## src/rtl/cpu_sched_pkg.sv

```systemverilog
// Shared types for the CPU command scheduler: command encoding, FSM states
// and the AXI response codes the scheduler reports back to the host.
package cpu_sched_pkg;

  typedef enum logic [1:0] {
    CMD_MEM_WR = 2'b00,
    CMD_MEM_RD = 2'b01,
    CMD_SPI_WR = 2'b10,
    CMD_SPI_RD = 2'b11
  } cmd_type_e;

  typedef enum logic [1:0] {
    ST_IDLE,
    ST_LAUNCH,
    ST_WAIT,
    ST_RESP
  } sched_state_e;

  localparam logic [1:0] RESP_OKAY   = 2'b00;
  localparam logic [1:0] RESP_SLVERR = 2'b10;

  // Bit 0 of the command type distinguishes reads from writes for both targets.
  function automatic logic is_read(input cmd_type_e t);
    return t[0];
  endfunction

endpackage

```

## src/rtl/sched_cmd_fifo.sv

```systemverilog
// Synchronous command FIFO with an occupancy count; DEPTH must be a power of two.
// Pushes into a full FIFO and pops from an empty one are dropped.
module sched_cmd_fifo #(
  parameter int WIDTH = 8,
  parameter int DEPTH = 4
) (
  input  logic                     clk,
  input  logic                     rst,
  input  logic                     push,
  input  logic [WIDTH-1:0]         push_data,
  input  logic                     pop,
  output logic [WIDTH-1:0]         pop_data,
  output logic                     full,
  output logic                     empty,
  output logic [$clog2(DEPTH):0]   count
);

  localparam int              AW         = $clog2(DEPTH);
  localparam logic [AW:0]     FULL_COUNT = (AW + 1)'(DEPTH);

  logic [WIDTH-1:0] mem [DEPTH];
  logic [AW-1:0]    wr_ptr;
  logic [AW-1:0]    rd_ptr;
  logic [AW:0]      count_q;
  logic             do_push;
  logic             do_pop;

  assign full     = (count_q == FULL_COUNT);
  assign empty    = (count_q == '0);
  assign do_push  = push && !full;
  assign do_pop   = pop && !empty;
  assign pop_data = mem[rd_ptr];
  assign count    = count_q;

  // NOTE: the storage array is deliberately not reset; the pointers and count
  // define which entries are valid, so clearing the data would only cost logic.
  always_ff @(posedge clk) begin
    if (do_push) mem[wr_ptr] <= push_data;
  end

  // NOTE: sequential state uses non-blocking assignments so every register
  // samples pre-edge values regardless of statement order.
  always_ff @(posedge clk) begin
    if (rst) begin
      wr_ptr  <= '0;
      rd_ptr  <= '0;
      count_q <= '0;
    end else begin
      if (do_push) wr_ptr <= wr_ptr + AW'(1);
      if (do_pop)  rd_ptr <= rd_ptr + AW'(1);
      case ({do_push, do_pop})
        2'b10:   count_q <= count_q + (AW + 1)'(1);
        2'b01:   count_q <= count_q - (AW + 1)'(1);
        default: count_q <= count_q;
      endcase
    end
  end

endmodule

```

## src/rtl/cpu_cmd_scheduler.sv

```systemverilog
// Sequences buffered memory/SPI commands through the AXI-Lite CPU master one at a
// time and returns one response per command. Optional watchdog: CPU_SCHED_TIMEOUT_EN.
module cpu_cmd_scheduler
  import cpu_sched_pkg::*;
#(
  parameter int ADDR_WIDTH     = 32,
  parameter int DATA_WIDTH     = 32,
  parameter int FIFO_DEPTH     = 4,
  parameter int TIMEOUT_CYCLES = 256
) (
  input  logic                        clk,
  input  logic                        rst,
  input  logic                        cmd_valid,
  output logic                        cmd_ready,
  input  logic [1:0]                  cmd_type,
  input  logic [ADDR_WIDTH-1:0]       cmd_addr,
  input  logic [DATA_WIDTH-1:0]       cmd_wdata,
  output logic                        start_test,
  output logic [1:0]                  ins_type,
  output logic [ADDR_WIDTH-1:0]       address,
  output logic [DATA_WIDTH-1:0]       data_to_write,
  output logic                        start_write,
  output logic                        start_read,
  input  logic                        test_done,
  input  logic                        mon_bvalid,
  input  logic                        mon_bready,
  input  logic [1:0]                  mon_bresp,
  input  logic                        mon_rvalid,
  input  logic                        mon_rready,
  input  logic [1:0]                  mon_rresp,
  input  logic [DATA_WIDTH-1:0]       mon_rdata,
  output logic                        rsp_valid,
  input  logic                        rsp_ready,
  output logic [DATA_WIDTH-1:0]       rsp_data,
  output logic [1:0]                  rsp_resp,
  output logic                        rsp_is_read,
  output logic                        busy,
`ifdef CPU_SCHED_TIMEOUT_EN
  output logic                        master_rst_req,
`endif
  output logic [$clog2(FIFO_DEPTH):0] fifo_count
);

  localparam int ENTRY_W = 2 + ADDR_WIDTH + DATA_WIDTH;

  sched_state_e          state_q, state_d;
  cmd_type_e             cur_type;
  logic [ADDR_WIDTH-1:0] cur_addr;
  logic [DATA_WIDTH-1:0] cur_wdata;
  logic [DATA_WIDTH-1:0] cap_data;
  logic [1:0]            cap_resp;
  logic [ENTRY_W-1:0]    head;
  logic                  fifo_full, fifo_empty, pop;
  logic                  expire;

  sched_cmd_fifo #(
    .WIDTH (ENTRY_W),
    .DEPTH (FIFO_DEPTH)
  ) u_fifo (
    .clk       (clk),
    .rst       (rst),
    .push      (cmd_valid),
    .push_data ({cmd_type, cmd_addr, cmd_wdata}),
    .pop       (pop),
    .pop_data  (head),
    .full      (fifo_full),
    .empty     (fifo_empty),
    .count     (fifo_count)
  );

`ifdef CPU_SCHED_TIMEOUT_EN
  localparam int TW = $clog2(TIMEOUT_CYCLES + 1);
  logic [TW-1:0] timer_q;

  always_ff @(posedge clk) begin
    if (rst || state_q != ST_WAIT) timer_q <= '0;
    else                           timer_q <= timer_q + TW'(1);
  end

  // A test_done arriving in the expiry cycle still wins over the watchdog.
  assign expire         = (state_q == ST_WAIT) && !test_done &&
                          (timer_q == TW'(TIMEOUT_CYCLES - 1));
  assign master_rst_req = expire;
`else
  assign expire = 1'b0;
`endif

  always_ff @(posedge clk) begin
    if (rst) state_q <= ST_IDLE;
    else     state_q <= state_d;
  end

  // NOTE: every always_comb output gets a default first so no path leaves a
  // signal unassigned, which would otherwise infer a latch.
  always_comb begin
    state_d     = state_q;
    pop         = 1'b0;
    start_test  = 1'b0;
    start_write = 1'b0;
    start_read  = 1'b0;
    rsp_valid   = 1'b0;
    case (state_q)
      ST_IDLE: begin
        if (!fifo_empty) begin
          pop     = 1'b1;
          state_d = ST_LAUNCH;
        end
      end
      ST_LAUNCH: begin
        start_test = 1'b1;
        state_d    = ST_WAIT;
      end
      ST_WAIT: begin
        start_write = !is_read(cur_type);
        start_read  = is_read(cur_type);
        if (test_done || expire) state_d = ST_RESP;
      end
      ST_RESP: begin
        rsp_valid = 1'b1;
        if (rsp_ready) state_d = ST_IDLE;
      end
      default: state_d = ST_IDLE;
    endcase
  end

  // Capture only the channel matching the command so a write always reports zero data.
  always_ff @(posedge clk) begin
    if (rst) begin
      cur_type  <= CMD_MEM_WR;
      cur_addr  <= '0;
      cur_wdata <= '0;
      cap_data  <= '0;
      cap_resp  <= RESP_OKAY;
    end else begin
      if (pop) begin
        cur_type  <= cmd_type_e'(head[ENTRY_W-1 -: 2]);
        cur_addr  <= head[DATA_WIDTH +: ADDR_WIDTH];
        cur_wdata <= head[DATA_WIDTH-1:0];
      end
      if (state_q == ST_IDLE) begin
        cap_data <= '0;
        cap_resp <= RESP_OKAY;
      end else if (state_q == ST_WAIT) begin
        if (expire) begin
          cap_data <= '0;
          cap_resp <= RESP_SLVERR;
        end else begin
          if (mon_bvalid && mon_bready && !is_read(cur_type)) cap_resp <= mon_bresp;
          if (mon_rvalid && mon_rready && is_read(cur_type)) begin
            cap_resp <= mon_rresp;
            cap_data <= mon_rdata;
          end
        end
      end
    end
  end

  assign cmd_ready     = !fifo_full;
  assign ins_type      = cur_type;
  assign address       = cur_addr;
  assign data_to_write = cur_wdata;
  assign rsp_data      = cap_data;
  assign rsp_resp      = cap_resp;
  assign rsp_is_read   = is_read(cur_type);
  assign busy          = !fifo_empty || (state_q != ST_IDLE);

endmodule

```

## config.mk

```make
export PLATFORM = asap7
export DESIGN_NAME = cpu_cmd_scheduler
export DESIGN_NICKNAME = d
export VERILOG_FILES = /design/src/rtl/cpu_sched_pkg.sv /design/src/rtl/sched_cmd_fifo.sv /design/src/rtl/cpu_cmd_scheduler.sv
export SDC_FILE = /design/constraint.sdc
export NUM_CORES = 1
export LEC_CHECK = 0
export ABC_AREA = 1
export BUFFER_PORTS_ARGS = -buffer_cell BUFx4_ASAP7_75t_R
export CAP_MARGIN = 0
export CORE_MARGIN = 3
export CORE_UTILIZATION = 58
export CORNER = BC
export CTS_BUF_LIST = BUFx8_ASAP7_75t_R BUFx16f_ASAP7_75t_R
export DETAILED_ROUTE_END_ITERATION = 16
export PLACE_DENSITY = 0.81
export SYNTH_ARGS = -nofsm -noshare
export SYNTH_HDL_FRONTEND = slang
export SYNTH_SLANG_ARGS = --single-unit
```

## constraint.sdc

```tcl
# times in ps, capacitances in fF
create_clock -name clk -period 410 [get_ports clk]
set_clock_uncertainty 15 [all_clocks]
set_input_delay 82 -clock clk [delete_from_list [all_inputs] [get_ports clk]]
set_output_delay 82 -clock clk [all_outputs]
set_load 10 [all_outputs]
```

==> impl_metrics.toml, run 1 <==
[status]
status = "finished, violations left"
violations = "max-slew violations"

[synth]
synth_cell_types = 22
synth_simple_gate_area_share_pct = 17.89
synth_warnings = 1
yosys.area.top_type = "DFFHQNx1"
ys_top_cells_by_area = "DFFHQNx1, NAND2x1, OA21x2"
syn_area_um2 = 250.9
syn-num-nets = 2140
syn_inst = 2029
avgSynthCellArea_um2 = 0.1237
ys_seq_elements = 373
ys_seq_area_share_pct = 43.35
synth_xor_area_share_pct = 0
synthAdderAreaFrac_pct = 0
synth_top_area_share_pct = 43.35
synth_compound_area_share_pct = 28.37
synth_comb_area_leader = "compound AO/OA/AOI/OAI gates"

[clock_network]
numCtsBuffers = 42
clockBufferDepth = 3
ctsHoldBuffers = 0
clkLatencyLatePin_ps = 64
post-cts-setup-buffer-count = 0
cts_htree_levels = 2
cts_root_buf = "BUFx8"
clock_sinks = 373
cts_resized = 0
path_clk_slew_ps = 11
cts_tree = "done"

[timing]
worstMarginPinSlew_ps = 323.6
fin_ws_ps = 90.39
rsz0062_at_grt = "false"
fin_crit_sh_pct = 77.95
drv_slew = 10
layout_min_cycle_time_ps = 319.6
slew_headroom_pct = -1.125
hold_slack_ps = 14.71
finalSetupViolations = 0
tns_ps = 0
fmax_ghz = 3.129
timing.final.hold_violations = 0

[die]
coreArea_um2 = 425.5
rows = 76
die_area_um2 = 718.2
io_pins = 221
start_util_pct = 58.97
chipHeight_um = 26.80
die_w_um = 26.80

[pwr]
clock_power_share_pct = 17.7
combPwrFrac_pct = 44.3
switchingPower_mw = 2.309
seq_power_share_pct = 38.0
total_power_mw = 6.147
pwr_density_cell_nw_per_um2 = 21930
ir_drop_mv = 12.61
internal_power_mw = 3.838
swShare_pct = 37.56
p_leak_nw = 170.3

[worst_setup_path]
endpoint_kind = "output port"
path_class = "reg2out"
critPathMaxFanout = 7
crit_required_ps = 313
startpoint_type = "flop"
worstPathArrival_ps = 223

[layout]
ff_latch_area_um2 = 108.8
final_layout_size_suffix_gt1_share_pct = 27.12
nets = 2297
antenna_cells = 0
area_growth_pct = 11.70
multi_input_area_um2 = 116.2
fin_cells = 2372
num-fill-cells = 2234

[route]
dr.pass1.iters = 4
postRouteAntennaNets = 0
wl_per_cell_um = 2.153
drt_iter0_markers = 247
top_layer = "M5"
wl_m2_mm = 2.064
wirelength_mm = 5.106
remaining_drc_errors = 0
vias = 16300
wl_m4_um = 605
vias_per_cell = 6.871
wl_m3_mm = 2.219

[flow_run]
maxCapViolCount = 0

[place]
hpwlAfterDp_mm = 3.487
pre_cts_slack_ps = 109.2
port_buffers = 220
globalplace.congestion = 0.5448
place_inst = 2294

[global_routing]
first_global_vias = 15020
grt_start_max_net_pins = 114
gr-total-overflow = 0
grtUsageTotal_pct = 8.394
grt_first_pass_wirelength_mm = 7.980

[hold_path]
hp-class = "in2reg"
==> final cells by class <==
cell class | instances | area share, %
multi-input cells | 1189 | 41.45
flip-flops and latches | 373 | 38.82
repair buffers | 247 | 9.166
inverters | 333 | 5.228
clock buffers | 54 | 3.371
well taps | 152 | 1.581
clock inverters | 24 | 0.3798
==> cells in the final DEF, fill, tap and decap left out, types with 63 or more instances in the layout <==
cell and instances:
DFFHQNx1 371, INVx1 351, NAND2x1 289, OA21x2 223
BUFx4 220, OAI21x1 179, AO21x1 172, NOR2x1 144
AOI21x1 103, AND2x2 63
==> layer usage <==
layer  track usage (%)  up-vias
M7                   0        -
M6                   0        0
M5               2.456        0
M4               3.668      149
M3               15.19      829
M2               19.83     8662
M1                   -     6657
==> cell families after synthesis <==
group | count (synthesis)
compound gates | 680
simple gates | 509
buf+inv | 467
flops | 373
==> registers in the layout (all words and copies together) (netlist names), 3 cells and up <==
name and cells:
address 32, data_to_write 32, rsp_data 32, u_fifo.count 3
u_fifo.mem 264
==> Yosys cell counts <==
cell type / count
BUFx12f: 2
INVx2: 3
AND2x2: 63
AND3x1: 5
OR3x1: 2
OA21x2: 223
NAND3x1: 1
BUFx4f: 7
AOI22x1: 1
AOI211x1: 2
NOR2x2: 1
NAND2x1: 289
AOI21x1: 103
NAND2x2: 4
BUFx3: 38
AO21x1: 172
BUFx2: 81
OAI21x1: 179
NOR2x1: 144
INVx1: 330
BUFx6f: 6
DFFHQNx1: 373
==> final timing paths <==
kind	start	to	slack (ps)	depth (start not counted)
setup reg to reg	u_fifo.rd_ptr[1]	address[16]	106	5
hold / removal	rsp_ready	state_q[1]	15	2
setup / recovery	state_q[0]	busy	90	4
hold reg to reg	u_fifo.mem[3][46]	u_fifo.mem[3][46]	30	2
==> metrics by stage <==
stage	area, um2	util (%)
after global placement	269.8	63.40
final	280.3	65.87
after CTS	280.3	65.87
after global routing	280.3	65.87
after floorplan	250.9	-
after detailed placement	269.8	63.40
==> power groups by stage <==
stage | Combinational (mW) | Clock (mW) | Sequential, mW
floorplan | 2.31 | 0 | 2.34
global placement | 2.70 | 0 | 2.38
detailed placement | 2.72 | 0 | 2.38
CTS | 2.73 | 1.10 | 2.34
global route | 2.84 | 1.14 | 2.36
finish | 2.72 | 1.09 | 2.34
==> worst max-delay path: stages (launching register included) <==
cell,delay (ps)
DFFHQNx1,56
NAND2x1,32
NOR2x1,20
NAND2x1,17
BUFx4,30
(Power assumes the default switching activity.)
==> run 2, diff against run 1 <==
--- a/config.mk
+++ b/config.mk
@@ -5,15 +5,15 @@
 export SDC_FILE = /design/constraint.sdc
 export NUM_CORES = 1
 export LEC_CHECK = 0
-export ABC_AREA = 1
+export ABC_AREA = 0
 export BUFFER_PORTS_ARGS = -buffer_cell BUFx4_ASAP7_75t_R
 export CAP_MARGIN = 0
 export CORE_MARGIN = 3
-export CORE_UTILIZATION = 58
+export CORE_UTILIZATION = 53
 export CORNER = BC
 export CTS_BUF_LIST = BUFx8_ASAP7_75t_R BUFx16f_ASAP7_75t_R
 export DETAILED_ROUTE_END_ITERATION = 16
-export PLACE_DENSITY = 0.81
+export PLACE_DENSITY = 0.78
 export SYNTH_ARGS = -nofsm -noshare
 export SYNTH_HDL_FRONTEND = slang
 export SYNTH_SLANG_ARGS = --single-unit
==> constraint.sdc (replaced) <==
# times in ps, capacitances in fF
create_clock -name clk -period 259 [get_ports clk]
set_clock_uncertainty 15 [all_clocks]
set_input_delay 51.8 -clock clk [delete_from_list [all_inputs] [get_ports clk]]
set_output_delay 51.8 -clock clk [all_outputs]
set_load 10 [all_outputs]
==> impl_metrics.toml, run 2 <==
[hold_path]
worstHoldStart = "cmd_wdata[24]"
hp-class = "in2reg"

[pwr]
seq_power_share_pct = 43.9
p_leak_nw = 171.0
ir_drop_mv = 14.19
pwr_density_cell_nw_per_um2 = 31160
total_power_mw = 8.620
clock_power_share_pct = 20.0
combPwrFrac_pct = 36.0
swShare_pct = 32.66
internal_power_mw = 5.804
switchingPower_mw = 2.816

[synth]
ys_top_cells_by_area = "DFFHQNx1, OA211x2, AO21x1"
avgSynthCellArea_um2 = 0.1265
syn_inst = 1893
synth_ff_type = "DFFHQNx1"
synth_top_area_share_pct = 45.43
ys_seq_elements = 373
synth_warnings = 1
yosys.area.top_type = "DFFHQNx1"
synth.most_common_cell = "DFFHQNx1"
yosys-top-cells-count = "DFFHQNx1, INVx1, AO21x1, OA211x2, NAND2x1"
ys_seq_area_share_pct = 45.43
synth_cell_types = 28
syn_area_um2 = 239.4
syn-num-nets = 2004
async_reset_ff_share_pct = 0

[worst_setup_path]
startpoint_type = "flop"
regToRegStartpoint = "u_fifo.rd_ptr[0]"
startpoint = "u_fifo.rd_ptr[0]"
path_class = "reg2reg"
crit_required_ps = 305
endpoint_kind = "flop"
worstPathArrival_ps = 340
critPathMaxFanout = 99

[layout]
fin_util_pct = 62.70
largest_reg_flops = 264
final_layout_size_suffix_gt1_share_pct = 32.60
mostFrequentLayoutCell = "DFFHQNx1"
top_register = "u_fifo.mem"
area_growth_pct = 15.55
mostFrequentLayoutCells = "DFFHQNx1, INVx1, AO21x1, OA211x2, BUFx4"
nets = 2264
antenna_cells = 0

[route]
wirelength_mm = 5.475
wl_per_cell_um = 2.342
remaining_drc_errors = 0
drt_iter0_markers = 400
vias_per_cell = 7.310
vias = 17090
dr.pass1.iters = 4
postRouteAntennaNets = 0

[clock_network]
clock_sinks = 373
cts_htree_levels = 2
cts_tree = "done"
clkLatencyLatePin_ps = 65
cts_root_buf = "BUFx8"
path_clk_slew_ps = 12
numCtsBuffers = 43
clockBufferDepth = 3

[die]
chipHeight_um = 27.25
die_w_um = 27.25
coreArea_um2 = 441.2
rows = 77
io_pins = 221
die_area_um2 = 742.8
start_util_pct = 54.27

[global_routing]
grt_first_pass_wirelength_mm = 8.307
first_global_vias = 15300
grt_start_max_net_pins = 115
grtUsageTotal_pct = 8.607
gr-total-overflow = 0

[timing]
layout_min_cycle_time_ps = 294.3
fin_crit_sh_pct = 113.6
slew_headroom_pct = 19.98
drv_slew = 0
finalSetupViolations = 15
fin_ws_ps = -35.31
worstMarginPinSlew_ps = 256.1
rsz0062_at_grt = "false"
fmax_ghz = 3.398
timing.final.hold_violations = 0

[place]
port_buffers = 220
hpwlAfterDp_mm = 3.539
globalplace.congestion = 0.5434

[status]
violations = "negative setup slack"
status = "finished, violations left"

[flow_run]
maxCapViolCount = 0
## run 2: area by class of cell
class / count / area (um2)
Sequential cell: 373 / 108.9
Tap cell: 154 / 4.491
Clock inverter: 23 / 1.064
Fill cell: 2203 / 164.6
Timing Repair Buffer: 370 / 36.55
Inverter: 309 / 13.57
Multi-Input combinational cell: 1056 / 102.7
Clock buffer: 53 / 9.419
## run 2: cells by family (layout without fill, tap and decap cells)
group	Yosys count	in the layout	synth area share, %
flops	373	373	45.43
xor+xnor	2	2	0.1340
buf+inv	464	755	11.76
simple gates	473	473	17.40
compound gates	581	581	25.28
## run 2: path summary, 6_finish.rpt
check | to | slack (ps) | cells after the start
max | address[0] | -35 | 4
min | u_fifo.mem[1][24] | 5 | 3
max reg2reg | address[0] | -35 | 4
min reg2reg | rsp_resp[1] | 29 | 1
## run 2: layer usage
metal | GRT usage, % | wire (um) | vias to the layer above
M7 | 0 | 0 | -
M6 | 0 | 0 | 0
M5 | 2.687 | 255 | 0
M4 | 3.104 | 734 | 186
M3 | 16.02 | 2411 | 1129
M2 | 20.30 | 2074 | 9036
M1 | - | - | 6739
## run 2: per-stage QoR
step	cell area (um2)	worst slack, ps	cells	TNS [ps]	hold slack (ps)
after floorplan	239.4	41.31	1893	0	25.53
after global placement	257.6	33.24	2150	0	27.46
after detailed placement	257.6	30.08	2150	0	28.15
after CTS	276.3	1.634	2335	0	0.3381
after global routing	276.7	2.170	2338	0	0.3459
final	276.7	-35.31	2338	-332.5	4.606
## run 2: worst max-delay path, stage by stage, from the launching register on
cell	delay (ps)
DFFHQNx3	58
BUFx24	28
OA211x2	62
OR3x1	21
OA211x2	25
## run 2: power groups by stage
| stage | sequential (mW) | combinational (mW) | clock, mW |
|---|---|---|---|
| 2_1_floorplan | 3.82 | 2.60 | 0 |
| 3_3_place_gp | 3.85 | 2.99 | 0 |
| 3_5_place_dp | 3.86 | 3.02 | 0 |
| 4_1_cts | 3.79 | 3.09 | 1.75 |
| 5_1_grt | 3.83 | 3.24 | 1.81 |
| 6_report | 3.79 | 3.10 | 1.73 |
## run 2: what timing repair did
item,4_1_cts,5_1_grt
pin swaps,0,6
hold endpoints to repair,300,1
setup buffers,4,2
hold buffers,105,1
resized for setup,3,5
endpoints found under the setup margin,3,17
==> run 3, diff against run 2 <==
--- a/config.mk
+++ b/config.mk
@@ -6,13 +6,13 @@
 export NUM_CORES = 1
 export LEC_CHECK = 0
 export ABC_AREA = 0
-export BUFFER_PORTS_ARGS = -buffer_cell BUFx4_ASAP7_75t_R
 export CAP_MARGIN = 0
 export CORE_MARGIN = 3
-export CORE_UTILIZATION = 53
+export CORE_UTILIZATION = 57
 export CORNER = BC
 export CTS_BUF_LIST = BUFx8_ASAP7_75t_R BUFx16f_ASAP7_75t_R
 export DETAILED_ROUTE_END_ITERATION = 16
+export DONT_BUFFER_PORTS = 1
 export PLACE_DENSITY = 0.78
 export SYNTH_ARGS = -nofsm -noshare
 export SYNTH_HDL_FRONTEND = slang
==> impl_metrics.toml, run 3 (synthesis gave the netlist of run 2 again) <==
[status]
status = "finished clean"

[route]
dr.pass1.iters = 4
wirelength_mm = 5.687
vias_per_cell = 7.412
wl_per_cell_um = 2.423
postRouteAntennaNets = 0
remaining_drc_errors = 0
drt_iter0_markers = 402
vias = 17400

[die]
io_pins = 221
rows = 75
coreArea_um2 = 414.4
chipHeight_um = 26.50
die_w_um = 26.50
start_util_pct = 57.77
die_area_um2 = 702.0

[timing]
rsz0062_at_grt = "false"
worstMarginPinSlew_ps = 220.8
hold_slack_ps = 3.191
finalSetupViolations = 0
slew_headroom_pct = 30.99
fmax_ghz = 4.040
tns_ps = 0
layout_min_cycle_time_ps = 247.5
timing.final.hold_violations = 0
fin_crit_sh_pct = 95.56
drv_slew = 0
fin_ws_ps = 11.49

[global_routing]
grtUsageTotal_pct = 9.417
first_global_vias = 15930
grt_first_pass_wirelength_mm = 8.627
gr-total-overflow = 0
grt_start_max_net_pins = 74

[pwr]
p_leak_nw = 163.7
ir_drop_mv = 9.518
pwr_density_cell_nw_per_um2 = 31610
total_power_mw = 8.575

[worst_setup_path]
slowest_stage = "DFFHQNx1"
cpPeakStageDelay_ps = 52
cp_cell_sequence = "AND2x2 -> NAND2x1"
worstPathArrival_ps = 181
critPathMaxFanout = 7
startpoint_type = "flop"
path_class = "reg2out"
crit_required_ps = 192
endpoint_kind = "output port"
rr_worst_depth = 6

[layout]
final_layout_size_suffix_gt1_share_pct = 33.32
top_register = "u_fifo.mem"
fin_util_pct = 65.46
largest_reg_flops = 264
antenna_cells = 0
mostFrequentLayoutCell = "DFFHQNx1"
mostFrequentLayoutCells = "DFFHQNx1, BUFx2, INVx1, AO21x1, OA211x2"
area_growth_pct = 13.31
nets = 2283

[hold_path]
min_delay_path_depth = 3
hp-class = "in2reg"

[clock_network]
cts_htree_levels = 2
numCtsBuffers = 43
clockBufferDepth = 3
clkLatencyLatePin_ps = 65
cts_tree = "done"
path_clk_slew_ps = 12
clock_sinks = 373
cts_root_buf = "BUFx8"

[flow_run]
maxCapViolCount = 0

[place]
globalplace.congestion = 0.5612
pre_cts_slack_ps = 39.23
port_buffers = 0
hpwlAfterDp_mm = 3.487
==> run 3: through the flow <==
step | area (um2) | std cells
CTS | 271.0 | 2344
floorplan | 239.4 | 1893
finish | 271.3 | 2347
global route | 271.3 | 2347
detailed placement | 236.2 | 1940
global placement | 236.2 | 1940
==> run 3: worst max-delay path: cells and delay by family, from the launching register on <==
family | cells | cell delay, ps
AND/OR/NAND/NOR | 2 | 61
flip-flops | 1 | 52
==> run 3: repair_timing <==
item	in CTS	in global routing
setup buffers	0	1
setup endpoints to repair	2	3
hold buffers	334	2
endpoints found under the hold margin	302	3
resized for setup	2	1
==> run 3: area by class of cell <==
| cell class | count | area, um2 |
|---|---|---|
| clock buffer | 56 | 9.798 |
| clock inverter | 14 | 0.6707 |
| fill | 1928 | 143.1 |
| inverter | 309 | 13.56 |
| multi-input combinational | 1056 | 102.6 |
| sequential | 373 | 108.8 |
| tap | 150 | 4.374 |
| timing repair buffer | 389 | 31.41 |
==> run 3: path summary, 6_finish.rpt <==
check                    start  slack [ps]                end
min              cmd_wdata[18]           3  u_fifo.mem[1][18]
min reg2reg  u_fifo.mem[1][36]          31  u_fifo.mem[1][36]
max            u_fifo.count[0]          11          cmd_ready
max reg2reg    u_fifo.count[0]          14  u_fifo.mem[1][47]
==> run 3: where the power goes <==
part | switching (mW) | leakage, nW | internal [mW]
clock network | 0.766 | 8.82 | 0.984
logic | 1.62 | 96.2 | 1.41
registers | 0.453 | 58.7 | 3.35
==> run 3: per-layer routing <==
metal	wire, um	up-vias	share of wire, %	global-route usage (%)
M4	762	203	13	3.824
M3	2736	1167	48	19.28
M5	212	4	3.7	2.207
M2	1975	9251	35	20.35
M6	0	0	0	0
M7	0	-	0	0
M1	-	6771	-	-
